<file path="src/rtl/matmul_mac_sequencer.sv">
// 2x2 unsigned matrix product C = A x B computed by time-sharing one external
// DATA_W x DATA_W multiplier: 8 issues, 4 accumulators, one done pulse.
module matmul_mac_sequencer #(
  parameter int DATA_W  = 8,
  parameter int MUL_LAT = 1,
  parameter int RES_W   = 2*DATA_W+1
) (
  input  logic                  clk,
  input  logic                  rst,
  input  logic                  start,
  input  logic [4*DATA_W-1:0]   nums_a,
  input  logic [4*DATA_W-1:0]   nums_b,
  output logic                  ready,
  output logic                  busy,
  output logic                  mul_valid,
  output logic [DATA_W-1:0]     mul_op_a,
  output logic [DATA_W-1:0]     mul_op_b,
  input  logic [2*DATA_W-1:0]   mul_p,
  output logic [RES_W-1:0]      result1,
  output logic [RES_W-1:0]      result2,
  output logic [RES_W-1:0]      result3,
  output logic [RES_W-1:0]      result4,
  output logic                  done
);

  typedef enum logic [1:0] {IDLE, ISSUE, DRAIN, DONE} state_t;

  // Stages 0..MUL_LAT-2 of the tag pipeline; the last stage is the one being absorbed.
  localparam logic [MUL_LAT-1:0] INNER_MASK = {MUL_LAT{1'b1}} >> 1;

  state_t                state;
  logic [4*DATA_W-1:0]   a_q;
  logic [4*DATA_W-1:0]   b_q;
  logic [2:0]            k;
  logic [MUL_LAT-1:0]    tag_vld;
  logic [2:0]            tag_pipe [MUL_LAT];
  logic [RES_W-1:0]      acc      [4];
  logic [RES_W-1:0]      acc_next [4];
  logic [2:0]            k_inc;
  logic [1:0]            out_e;

  // Element idx of a packed matrix word: 0=x11, 1=x12, 2=x21, 3=x22.
  function automatic logic [DATA_W-1:0] elem(input logic [4*DATA_W-1:0] m,
                                             input logic [1:0] idx);
    logic [DATA_W-1:0] v;
    case (idx)
      2'd0:    v = m[4*DATA_W-1:3*DATA_W];
      2'd1:    v = m[3*DATA_W-1:2*DATA_W];
      2'd2:    v = m[2*DATA_W-1:DATA_W];
      default: v = m[DATA_W-1:0];
    endcase
    return v;
  endfunction

  // Issue k multiplies A[k2][k0] by B[k0][k1] into element e = k[2:1].
  function automatic logic [DATA_W-1:0] op_a_of(input logic [4*DATA_W-1:0] m,
                                                input logic [2:0] kk);
    return elem(m, {kk[2], kk[0]});
  endfunction

  function automatic logic [DATA_W-1:0] op_b_of(input logic [4*DATA_W-1:0] m,
                                                input logic [2:0] kk);
    return elem(m, {kk[0], kk[1]});
  endfunction

  assign busy  = ~ready;
  assign k_inc = k + 3'd1;
  assign out_e = tag_pipe[MUL_LAT-1][2:1];

  always_comb begin
    for (int unsigned i = 0; i < 4; i++) acc_next[i] = acc[i];
    if (tag_vld[MUL_LAT-1]) begin
      if (tag_pipe[MUL_LAT-1][0])
        acc_next[out_e] = acc[out_e] + RES_W'(mul_p);
      else
        acc_next[out_e] = RES_W'(mul_p);
    end
  end

  always_ff @(posedge clk) begin
    if (rst) begin
      state     <= IDLE;
      ready     <= 1'b1;
      done      <= 1'b0;
      mul_valid <= 1'b0;
      mul_op_a  <= '0;
      mul_op_b  <= '0;
      result1   <= '0;
      result2   <= '0;
      result3   <= '0;
      result4   <= '0;
      a_q       <= '0;
      b_q       <= '0;
      k         <= '0;
      tag_vld   <= '0;
      for (int unsigned i = 0; i < MUL_LAT; i++) tag_pipe[i] <= '0;
      for (int unsigned i = 0; i < 4; i++) acc[i] <= '0;
    end else begin
      // The tag travels alongside the operands so it meets its product MUL_LAT cycles later.
      tag_vld[0]  <= mul_valid;
      tag_pipe[0] <= k;
      for (int unsigned i = 1; i < MUL_LAT; i++) begin
        tag_vld[i]  <= tag_vld[i-1];
        tag_pipe[i] <= tag_pipe[i-1];
      end
      for (int unsigned i = 0; i < 4; i++) acc[i] <= acc_next[i];
      done <= 1'b0;

      case (state)
        IDLE: begin
          if (start) begin
            a_q       <= nums_a;
            b_q       <= nums_b;
            for (int unsigned i = 0; i < 4; i++) acc[i] <= '0;
            k         <= '0;
            mul_valid <= 1'b1;
            mul_op_a  <= op_a_of(nums_a, 3'd0);
            mul_op_b  <= op_b_of(nums_b, 3'd0);
            ready     <= 1'b0;
            state     <= ISSUE;
          end
        end
        ISSUE: begin
          if (k == 3'd7) begin
            mul_valid <= 1'b0;
            mul_op_a  <= '0;
            mul_op_b  <= '0;
            state     <= DRAIN;
          end else begin
            k         <= k_inc;
            mul_op_a  <= op_a_of(a_q, k_inc);
            mul_op_b  <= op_b_of(b_q, k_inc);
          end
        end
        DRAIN: begin
          // Leave when only the final product remains; publish it via the bypassed sum.
          if (~|(tag_vld & INNER_MASK)) begin
            result1 <= acc_next[0];
            result2 <= acc_next[1];
            result3 <= acc_next[2];
            result4 <= acc_next[3];
            done    <= 1'b1;
            state   <= DONE;
          end
        end
        default: begin
          ready <= 1'b1;
          state <= IDLE;
        end
      endcase
    end
  end

endmodule
</file>
<file path="config.mk">
export PLATFORM = asap7
export DESIGN_NAME = matmul_mac_sequencer
export DESIGN_NICKNAME = d
export VERILOG_FILES = /design/src/rtl/matmul_mac_sequencer.sv
export SDC_FILE = /design/constraint.sdc
export NUM_CORES = 1
export LEC_CHECK = 0
export BUFFER_PORTS_ARGS = -buffer_cell BUFx2_ASAP7_75t_R
export CAP_MARGIN = 15
export CORE_ASPECT_RATIO = 0.75
export CORE_MARGIN = 2
export CORE_UTILIZATION = 50
export CORNER = BC
export DETAILED_ROUTE_END_ITERATION = 16
export GPL_TIMING_DRIVEN = 0
export PLACE_DENSITY = 0.72
export SLEW_MARGIN = 15
export SYNTH_ARGS = -nofsm -noshare
export SYNTH_HDL_FRONTEND = slang
export SYNTH_SLANG_ARGS = --single-unit
</file>
<file path="constraint.sdc">
# times in ps, capacitances in fF
create_clock -name clk -period 470 [get_ports clk]
set_input_delay 94 -clock clk [delete_from_list [all_inputs] [get_ports clk]]
set_output_delay 94 -clock clk [all_outputs]
set_load 10 [all_outputs]
</file>
==> reports/results.ini, run 1 <==
[status]
outcome = finished clean

[drt]
dr.first_iter.drc_count = 389
vias = 14280
vias_per_cell = 8.288
routedWlPerCell_um = 2.884
drc_errors = 0
totalWireLength_um = 4969
drt-pass1-iter-count = 4
detail-route-antenna-nets = 0

[min_path]
worst_hold_path_type = register to register
whs_path_depth = 1
hold_end = tag_vld
holdCritStartpoint = mul_valid

[clock_network]
clock_latency_ps = 65
numCtsBuffers = 14
ctsHoldBuffers = 0
post_cts_resized = 0
cts_sinks = 228
ctsLongestPathBuffers = 3
h-tree-depth = 1
cts_setup_buffers = 0
root_buffer = BUFx8
clkTransAtPathRegs_ps = 15
cts_tree = built

[floorplan]
core_area_um2 = 344.9
dieWidth_um = 25.71
die_area_um2 = 521.5
start_util = 0.5124
rows = 59
boundaryPins = 171
dieHeight_um = 20.28

[setup_path]
crit-reg2reg-launch = tag_pipe[0][2]
cpMostUsedCell = AO21x1
r2r_setup_slack_ps = 85
start_kind = register
r2r_cells = 14
r2r_end = acc[1][16]
critPathSlowestCell = DFFHQNx1
max_stage_delay_ps = 48
worstPathArrival_ps = 445
crit_type = register to register
cp_max_fo = 10
crit_chain = INVx1, BUFx3, OA211x2, OA21x2, INVx1, FAx1, AND2x2, AO221x1, AO21x1, AO21x1, AND4x1, OA21x2, OR3x1, AO21x1
cp.required_ps = 530
end_kind = register

[yosys]
synthFlopType = DFFHQNx1
synthArstFlopShare = 0
yosys-top-cells-area = DFFHQNx1 38%, OA211x2 9.6%, NAND2x1 8.4%
yosysSeqAreaShare = 0.3761
synth_cell_types = 42
yosysWarnings = 1
ys_ff_latch = 228
syn_nets = 1496
yosysTopAreaCellShare = 0.3761
avgSynthCellArea_um2 = 0.1252
synth_largest_area_cell = DFFHQNx1
synthCells = 1412
syn_area_um2 = 176.8

[final_layout]
final_common_cell = BUFx2
multi_input_area_um2 = 94.58
nFillCells = 1889
drive_gt1_frac = 0.4044
fin_nets = 1682
syn_to_final_growth_pct = 12.31
final_util = 0.5755
antenna_cells = 0
fin_cells = 1723
final_cell_mix = 270 x BUFx2, 228 x DFFHQNx1, 170 x NAND2x1, 169 x INVx1, 145 x OA211x2
regArea_um2 = 66.48

[timing]
fin_worst_skew_ps = 7.006
worst_pin_slew_ps = 72.86
post-route-min-period_ps = 385.4
fin_crit_sh = 0.8199
max_freq_ghz = 2.595
fin_setup_tns_ps = 0
relSlewSlack = 0.7723
rsz0062_at_grt = no
hold_viol = 0
finalSetupViolCount = 0
slew_violations = 0

[place]
routabilityCongestion = 0.6190
io_buffers = 170
dp_hpwl_um = 3806
dp.cells = 1700

[global_route]
gr-usage-all-layers = 0.1086
grt_max_degree = 25
grt-ovfl-total = 0
grt_first_pass_wirelength_um = 7239
grt_pass1_vias = 12490

[pwr]
p_total_uw = 1874
power.leakage_uw = 0.1336
powerDensity_nw_per_um2 = 9441
vdd_drop_max_mv = 4.375

[run]
cap_viol_max_count = 0

[logic make-up after synthesis]
family / share of synthesized area
flops: 0.3761
simple gates: 0.2367
fa+ha+maj: 0.007836
buf+inv: 0.08883
xor+xnor: 0.01278
compound gates: 0.2777
[report_power, final]
group	internal (µW)	total, µW	switching [µW]
Sequential	798	831	32.4
Clock	328	600	272
Combinational	180	443	263
[how the worst max path moves through the flow]
stage	from	end	slack [ps]
2_1_floorplan	tag_pipe[0][1]	result3[12]	126
3_3_place_gp	tag_pipe[0][2]	acc[0][16]	88
3_5_place_dp	tag_pipe[0][2]	acc[1][16]	86
4_1_cts	tag_pipe[0][2]	acc[3][16]	87
5_1_grt	tag_pipe[0][2]	acc[1][16]	71
6_report	tag_pipe[0][2]	acc[1][16]	85
[final cells by class]
class / count / area share
clock buffers: 22 / 0.02791
clock inverters: 1 / 0.001910
multi-input cells: 908 / 0.4764
plain buffers: 106 / 0.04157
flip-flops and latches: 228 / 0.3349
inverters: 170 / 0.03753
well taps: 118 / 0.01733
repair buffers: 170 / 0.06243
[per-stage QoR]
stage	setup slack, ps	hold WS (ps)	cell area [µm²]
2_1_floorplan	125.9	37.61	176.8
3_3_place_gp	88.31	39.44	192.6
3_5_place_dp	85.65	40.01	192.6
4_1_cts	87.26	40.32	198.5
5_1_grt	70.99	42.88	198.5
6_report	84.64	40.83	198.5
[per-layer routing]
layer | vias up | wire length, µm | part of all wire | GRT usage
M7 | - | 0 | 0 | 0
M2 | 7685 | 1941 | 0.39 | 0.2704
M6 | 0 | 1 | 0.00020 | 0
M4 | 180 | 722 | 0.15 | 0.04235
M3 | 1168 | 2078 | 0.42 | 0.1930
M5 | 2 | 225 | 0.045 | 0.02744
M1 | 5246 | - | - | -
[critical path: cells and delay by family (launching register included)]
kind                       cells  cell delay (ps)
buffers and inverters          3               49
and+or+nand+nor                3               87
adders and majority gates      1               25
DFF                            1               48
AOI/OAI and AO/OA              7              168
[synthesized netlist by cell type (3+ instances only)]
cell,n
NOR3x1,4
OAI21x1,17
AND4x1,8
XOR2x2,4
AO31x2,6
NOR2x1,52
AO211x2,6
AOI211x1,6
OA31x2,4
AO32x1,31
AO221x1,25
AOI21x1,12
BUFx2,98
INVx1,169
AND3x1,76
XNOR2x2,9
OR3x1,38
OA211x2,145
OA21x2,49
OA22x2,5
BUFx3,3
AO21x1,87
OR4x1,9
OR2x2,32
MAJx2,9
AO222x2,6
OAI22x1,11
DFFHQNx1,228
BUFx6f,4
NAND2x1,170
AND2x2,73
AND5x1,4
[registers in the layout, indices dropped and copies added (netlist names)]
| signal | count |
|---|---|
| acc | 68 |
| a_q | 32 |
| b_q | 32 |
| result1 | 17 |
| result2 | 17 |
| result3 | 17 |
| result4 | 17 |
| mul_op_a | 8 |
| mul_op_b | 8 |
| k | 3 |
| tag_pipe | 3 |
| state | 2 |
| done | 1 |
| mul_valid | 1 |
| ready | 1 |
| tag_vld | 1 |
Power figures use the tool's default switching activity.
==> run 2, diff against run 1 <==
- PLACE_DENSITY: 0.72 -> 0.75
- clock period: 470 -> 350 ps (I/O delays scaled with it)
==> reports/results.ini, run 2 (synthesis gave the netlist of run 1 again) <==
[global_route]
grt-ovfl-total = 0  ; unchanged
grt_first_pass_wirelength_um = 7265  ; +0.36%
grt_pass1_vias = 12680  ; +1.5%
gr-usage-all-layers = 0.1091  ; +0.0004482
grt_max_degree = 25  ; unchanged

[setup_path]
path_delay_family = compound AO/OA/AOI/OAI gates
path_depth = 12  ; -2
start_kind = register
crit_type = register to register
r2r_setup_slack_ps = 7  ; -78 ps
crit_chain = INVx2, BUFx6f, BUFx6f, BUFx2, OA211x2, OR2x2, XOR2x2, AND4x1, OA31x2, AOI221x1, OR3x2, AO222x2
worstPathArrival_ps = 403  ; -42 ps
cp.required_ps = 409  ; -121 ps
crit-reg2reg-launch = tag_pipe[0][2]
r2r_end = result4[15]
cp-endpoint = result4[15]
cp_num_buf_inv = 4  ; +1
max_stage_delay_ps = 50  ; +3 ps
end_kind = register
cp_max_fo = 10  ; unchanged
startpoint = tag_pipe[0][2]
r2r_cells = 12  ; -2
critPathSlowestCell = DFFHQNx2
cpMostUsedCell = BUFx6f

[drt]
totalWireLength_um = 4974  ; +0.10%
dr_wl_m3_um = 2005  ; -3.5%
drt-pass1-iter-count = 4  ; unchanged
drc_errors = 0  ; unchanged
routedWlPerCell_um = 2.864  ; -0.71%
vias_per_cell = 8.311  ; +0.28%
vias = 14440  ; +1.1%
detail-route-antenna-nets = 0  ; unchanged
wl_m2_um = 1911  ; -1.5%
dr.first_iter.drc_count = 415  ; +6.7%
dr_wl_m4_um = 752  ; +4.2%

[timing]
hold_viol = 0  ; unchanged
fin_crit_sh = 0.9813  ; +0.1614
max_freq_ghz = 2.912  ; +12%
relSlewSlack = 0.7666  ; -0.005729
worst_pin_slew_ps = 74.69  ; +1.833 ps
rsz0062_at_grt = yes
slew_violations = 0  ; unchanged
post-route-min-period_ps = 343.5  ; -41.90 ps
fin_worst_skew_ps = 8.157  ; +1.151 ps
finalSetupViolCount = 0  ; unchanged

[clock_network]
clock_latency_ps = 65  ; about the same
h-tree-depth = 1  ; unchanged
cts_tree = built
cts_sinks = 228  ; unchanged
ctsLongestPathBuffers = 3  ; unchanged
clkTransAtPathRegs_ps = 17  ; +2 ps
root_buffer = BUFx8
numCtsBuffers = 14  ; unchanged

[floorplan]
rows = 59  ; unchanged
die_area_um2 = 521.5  ; unchanged
core_area_um2 = 344.9  ; unchanged
start_util = 0.5124  ; unchanged
boundaryPins = 171  ; unchanged
dieHeight_um = 20.28  ; unchanged
dieWidth_um = 25.71  ; unchanged

[min_path]
worst_hold_path_type = input port to register

[pwr]
p_total_uw = 2466  ; +32%
powerDensity_nw_per_um2 = 12370  ; +31%
p_int_uw = 1706  ; +31%
clkPwrFrac = 0.305  ; -0.015
comb_power_share = 0.243  ; +0.006
p_seq_frac = 0.452  ; +0.009
vdd_drop_max_mv = 4.794  ; +9.6%
switchingPower_uw = 760.1  ; +34%
p_sw_frac = 0.3082  ; +0.005436
power.leakage_uw = 0.1356  ; +1.5%

[final_layout]
drive_gt1_frac = 0.4151  ; +0.01071
antenna_cells = 0  ; unchanged
largest-register = acc
final_util = 0.5782  ; +0.002705
syn_to_final_growth_pct = 12.83
top_regs = acc (68), a_q (32), b_q (32)
fin_nets = 1695  ; +0.77%
largest_reg_flops = 68  ; unchanged
final_common_cell = BUFx2
final_cell_area_um2 = 199.5  ; +0.47%
final_cell_mix = 270 x BUFx2, 227 x DFFHQNx1, 170 x NAND2x1, 167 x INVx1, 145 x OA211x2

[status]
outcome = finished clean

[place]
dp_hpwl_um = 3799  ; -0.18%
routabilityCongestion = 0.6178  ; -0.19%
io_buffers = 170  ; unchanged
place_area_um2 = 192.6  ; unchanged

[run]
cap_viol_max_count = 0  ; unchanged

## run 2: power by group through the flow
| stage | clock network [µW] | registers (µW) | logic (µW) |
|---|---|---|---|
| after floorplan | 0 | 1140 | 476 |
| after global placement | 0 | 1150 | 585 |
| after detailed placement | 0 | 1150 | 589 |
| after CTS | 755 | 1120 | 592 |
| after global routing | 780 | 1120 | 620 |
| final | 752 | 1120 | 599 |
## run 2: stage by stage
stage	std cells	worst slack [ps]	hold slack, ps	TNS [ps]
floorplan	1412	5.878	37.61	0
detailed placement	1700	-36.14	39.99	-896.9
global route	1737	-1.079	20.39	-1.079
global placement	1700	-34.26	39.72	-843.7
finish	1737	6.536	23.38	0
CTS	1727	0.1867	23.42	0
## run 2: worst min path at each step
stage                   start  endpoint  slack, ps  depth (start not counted)
floorplan           mul_valid   tag_vld         38                          1
CTS                 nums_b[0]    b_q[0]         23                          2
global route        nums_b[0]    b_q[0]         20                          2
finish              nums_b[3]    b_q[3]         23                          2
global placement    mul_valid   tag_vld         40                          1
detailed placement  mul_valid   tag_vld         40                          1
## run 2: metal layers
metal / global-route usage / vias up / share of wire
M7: 0.001302 / - / 0.0012
M6: 0 / 2 / 0.0032
M5: 0.03393 / 10 / 0.057
M4: 0.04432 / 202 / 0.15
M3: 0.1885 / 1274 / 0.40
M2: 0.2700 / 7677 / 0.38
M1: - / 5272 / -
## run 2: layout make-up
| type | instances | area (µm²) |
|---|---|---|
| inverters | 170 | 7.480 |
| plain buffers | 106 | 8.529 |
| flip-flops and latches | 228 | 66.50 |
| clock buffers | 19 | 4.826 |
| fillers | 1868 | 145.5 |
| repair buffers | 183 | 13.59 |
| clock inverters | 5 | 0.4228 |
| multi-input cells | 908 | 94.67 |
| well taps | 118 | 3.441 |
## run 2: worst reg2reg max path, delay by kind of cell, from the launching register on
family | cells | stage delay [ps]
AOI/OAI and AO/OA | 4 | 107
and+or+nand+nor | 3 | 82
buffers and inverters | 4 | 70
DFF | 1 | 50
xor gates and xnor gates | 1 | 32
## run 2: timing repair
| action | 4_1_cts | 5_1_grt |
|---|---|---|
| pin swaps | 3 | 15 |
| hold buffers | 0 | 0 |
| endpoints found under the setup margin | 48 | 41 |
| gates resized for setup | 9 | 7 |
| setup buffers | 3 | 10 |
==> run 3, diff against run 2 <==
- CAP_MARGIN: 15 -> 20
- CTS_BUF_LIST: default -> BUFx16f_ASAP7_75t_R
- REMOVE_ABC_BUFFERS: default -> 1
==> reports/results.ini, run 3 (synthesis gave the netlist of run 1 again) <==
[final_layout]
drive_gt1_frac = 0.3836  ; -0.03146
antenna_cells = 0  ; unchanged
top_regs = acc (68), a_q (32), b_q (32)
syn_to_final_growth_pct = 10.12
fin_nets = 1601  ; -5.5%
largest_reg_flops = 68  ; unchanged
final_cell_mix = 226 x DFFHQNx1, 170 x BUFx2, 168 x NAND2x1, 166 x INVx1, 145 x OA211x2
final_common_cell = DFFHQNx1
largest-register = acc
final_util = 0.5643  ; -0.01391
final_cell_area_um2 = 194.7  ; -2.4%
nFillCells = 1791  ; -4.1%

[min_path]
hold_end = a_q[5]
whs_path_depth = 2  ; unchanged
holdCritStartpoint = nums_a[5]
worst_hold_path_type = input port to register

[timing]
fin_worst_skew_ps = 6.351  ; -1.806 ps
worst_pin_slew_ps = 222.8  ; +148.1 ps
post-route-min-period_ps = 342.7  ; -0.8092 ps
fin_crit_sh = 0.9790  ; -0.002312
max_freq_ghz = 2.918  ; +0.24%
relSlewSlack = 0.3037  ; -0.4629
hold_viol = 0  ; unchanged
fin_ws_ps = 7.346  ; +0.8092 ps
rsz0062_at_grt = yes
slew_violations = 0  ; unchanged
finalSetupViolCount = 0  ; unchanged

[global_route]
grt_first_pass_wirelength_um = 6367  ; -12%
grt-ovfl-total = 0  ; unchanged
gr-usage-all-layers = 0.09327  ; -0.01583
grt_max_degree = 71  ; +180%
grt_pass1_vias = 11920  ; -6.0%

[floorplan]
die_area_um2 = 521.5  ; unchanged
dieHeight_um = 20.28  ; unchanged
core_area_um2 = 344.9  ; unchanged
start_util = 0.5124  ; unchanged
dieWidth_um = 25.71  ; unchanged
boundaryPins = 171  ; unchanged
rows = 59  ; unchanged

[clock_network]
ctsHoldBuffers = 0  ; unchanged
h-tree-depth = 1  ; unchanged
clkTransAtPathRegs_ps = 17  ; about the same
clock_latency_ps = 56  ; -9 ps
numCtsBuffers = 14  ; unchanged
ctsLongestPathBuffers = 3  ; unchanged
cts_sinks = 228  ; unchanged
root_buffer = BUFx16f
cts_tree = built

[setup_path]
r2r_end = result3[16]
r2r_setup_slack_ps = 7  ; about the same
cp.required_ps = 401  ; -9 ps
start_kind = register
crit_type = register to register
end_kind = register
cp_max_fo = 8  ; -2
worstPathArrival_ps = 393  ; -9 ps
crit-reg2reg-launch = tag_pipe[0][1]
r2r_cells = 14  ; +2

[drt]
vias = 13380  ; -7.3%
detail-route-antenna-nets = 0  ; unchanged
dr_wl_m3_um = 1913  ; -4.6%
routedWlPerCell_um = 2.592  ; -9.5%
vias_per_cell = 8.144  ; -2.0%
dr_wl_m4_um = 485  ; -36%
dr.first_iter.drc_count = 418  ; +0.72%
wl_m2_um = 1615  ; -15%
top_layer = M6
drt-pass1-iter-count = 4  ; unchanged
drc_errors = 0  ; unchanged
totalWireLength_um = 4259  ; -14%

[run]
cap_viol_max_count = 0  ; unchanged

[place]
io_buffers = 170  ; unchanged
place_worst_setup_slack_ps = -157.8  ; -121.6 ps
routabilityCongestion = 0.5706  ; -7.6%
place_area_um2 = 186.6  ; -3.1%
dp_hpwl_um = 2827  ; -26%

[pwr]
vdd_drop_max_mv = 8.633  ; +80%
power.leakage_uw = 0.1331  ; -1.8%
powerDensity_nw_per_um2 = 12720  ; +2.8%

[status]
outcome = finished clean

[run 3: cell types whose count changed in the layout (fill, tap and decap cells not counted), moves of 3 or more]
cell / change
BUFx16f: +7
INVx2: +5
BUFx2: -100
BUFx6f: -4
BUFx10: +3
BUFx3: -5
[run 3: timing repair]
| action | CTS | global route |
|---|---|---|
| setup buffers | 7 | 6 |
| pin swaps | 2 | 16 |
| gates resized for setup | 13 | 11 |
| cloned | 1 | 1 |
| setup endpoints to repair | 137 | 45 |
[run 3: area by class of cell]
type                            count  area, µm²  area share
Clock buffer                       15      4.811     0.02472
Clock inverter                      9     0.7144    0.003670
Inverter                          170      7.582     0.03895
Multi-Input combinational cell    908      94.86      0.4873
Sequential cell                   228      66.54      0.3418
Tap cell                          118      3.441     0.01768
Timing Repair Buffer              195      16.71     0.08584
[run 3: worst max-delay path: stages (launching register included)]
cell      delay, ps
DFFHQNx3         55
BUFx16f          21
NAND2x1           9
OA211x2          21
OA21x2           18
INVx2             6
FAx1             21
AND2x2           18
AO221x1          21
AO21x2           19
AO21x2           23
AND4x2           34
NOR3x1           10
OR3x2            33
AO21x1           20
[run 3: per-stage QoR]
step / power, µW / cells / setup TNS [ps] / hold slack (ps)
2_1_floorplan: 1625 / 1306 / -16644 / 37.27
3_3_place_gp: 1745 / 1594 / -39986 / 39.41
3_5_place_dp: 1713 / 1602 / -13194 / 39.19
4_1_cts: 2473 / 1634 / 0 / 31.42
5_1_grt: 2529 / 1643 / -3.830 / 30.40
6_report: 2475 / 1643 / 0 / 31.48
[run 3: how the worst max path moves through the flow]
| stage | startpoint | end | slack (ps) | depth (start not counted) |
|---|---|---|---|---|
| 3_5_place_dp | tag_pipe[0][2] | acc[0][16] | -158 | 13 |
| 5_1_grt | tag_pipe[0][1] | result3[16] | -2 | 14 |
| 4_1_cts | tag_pipe[0][2] | result2[14] | 0.5 | 13 |
| 2_1_floorplan | tag_pipe[0][1] | acc[0][12] | -128 | 12 |
| 6_report | tag_pipe[0][1] | result3[16] | 7 | 14 |
| 3_3_place_gp | rst | result4[3] | -229 | 3 |
[run 3: report_power, final]
part | switching [µW] | internal (µW)
Sequential | 50.8 | 1070
Clock | 380 | 406
Combinational | 325 | 242
Total | 755 | 1720
[run 3: routing by layer]
metal | track usage | vias to the layer above
M7 | 0 | -
M4 | 0.03034 | 171
M5 | 0.03134 | 6
M1 | - | 5084
M2 | 0.2168 | 7257
M3 | 0.1779 | 863
M6 | 0 | 0
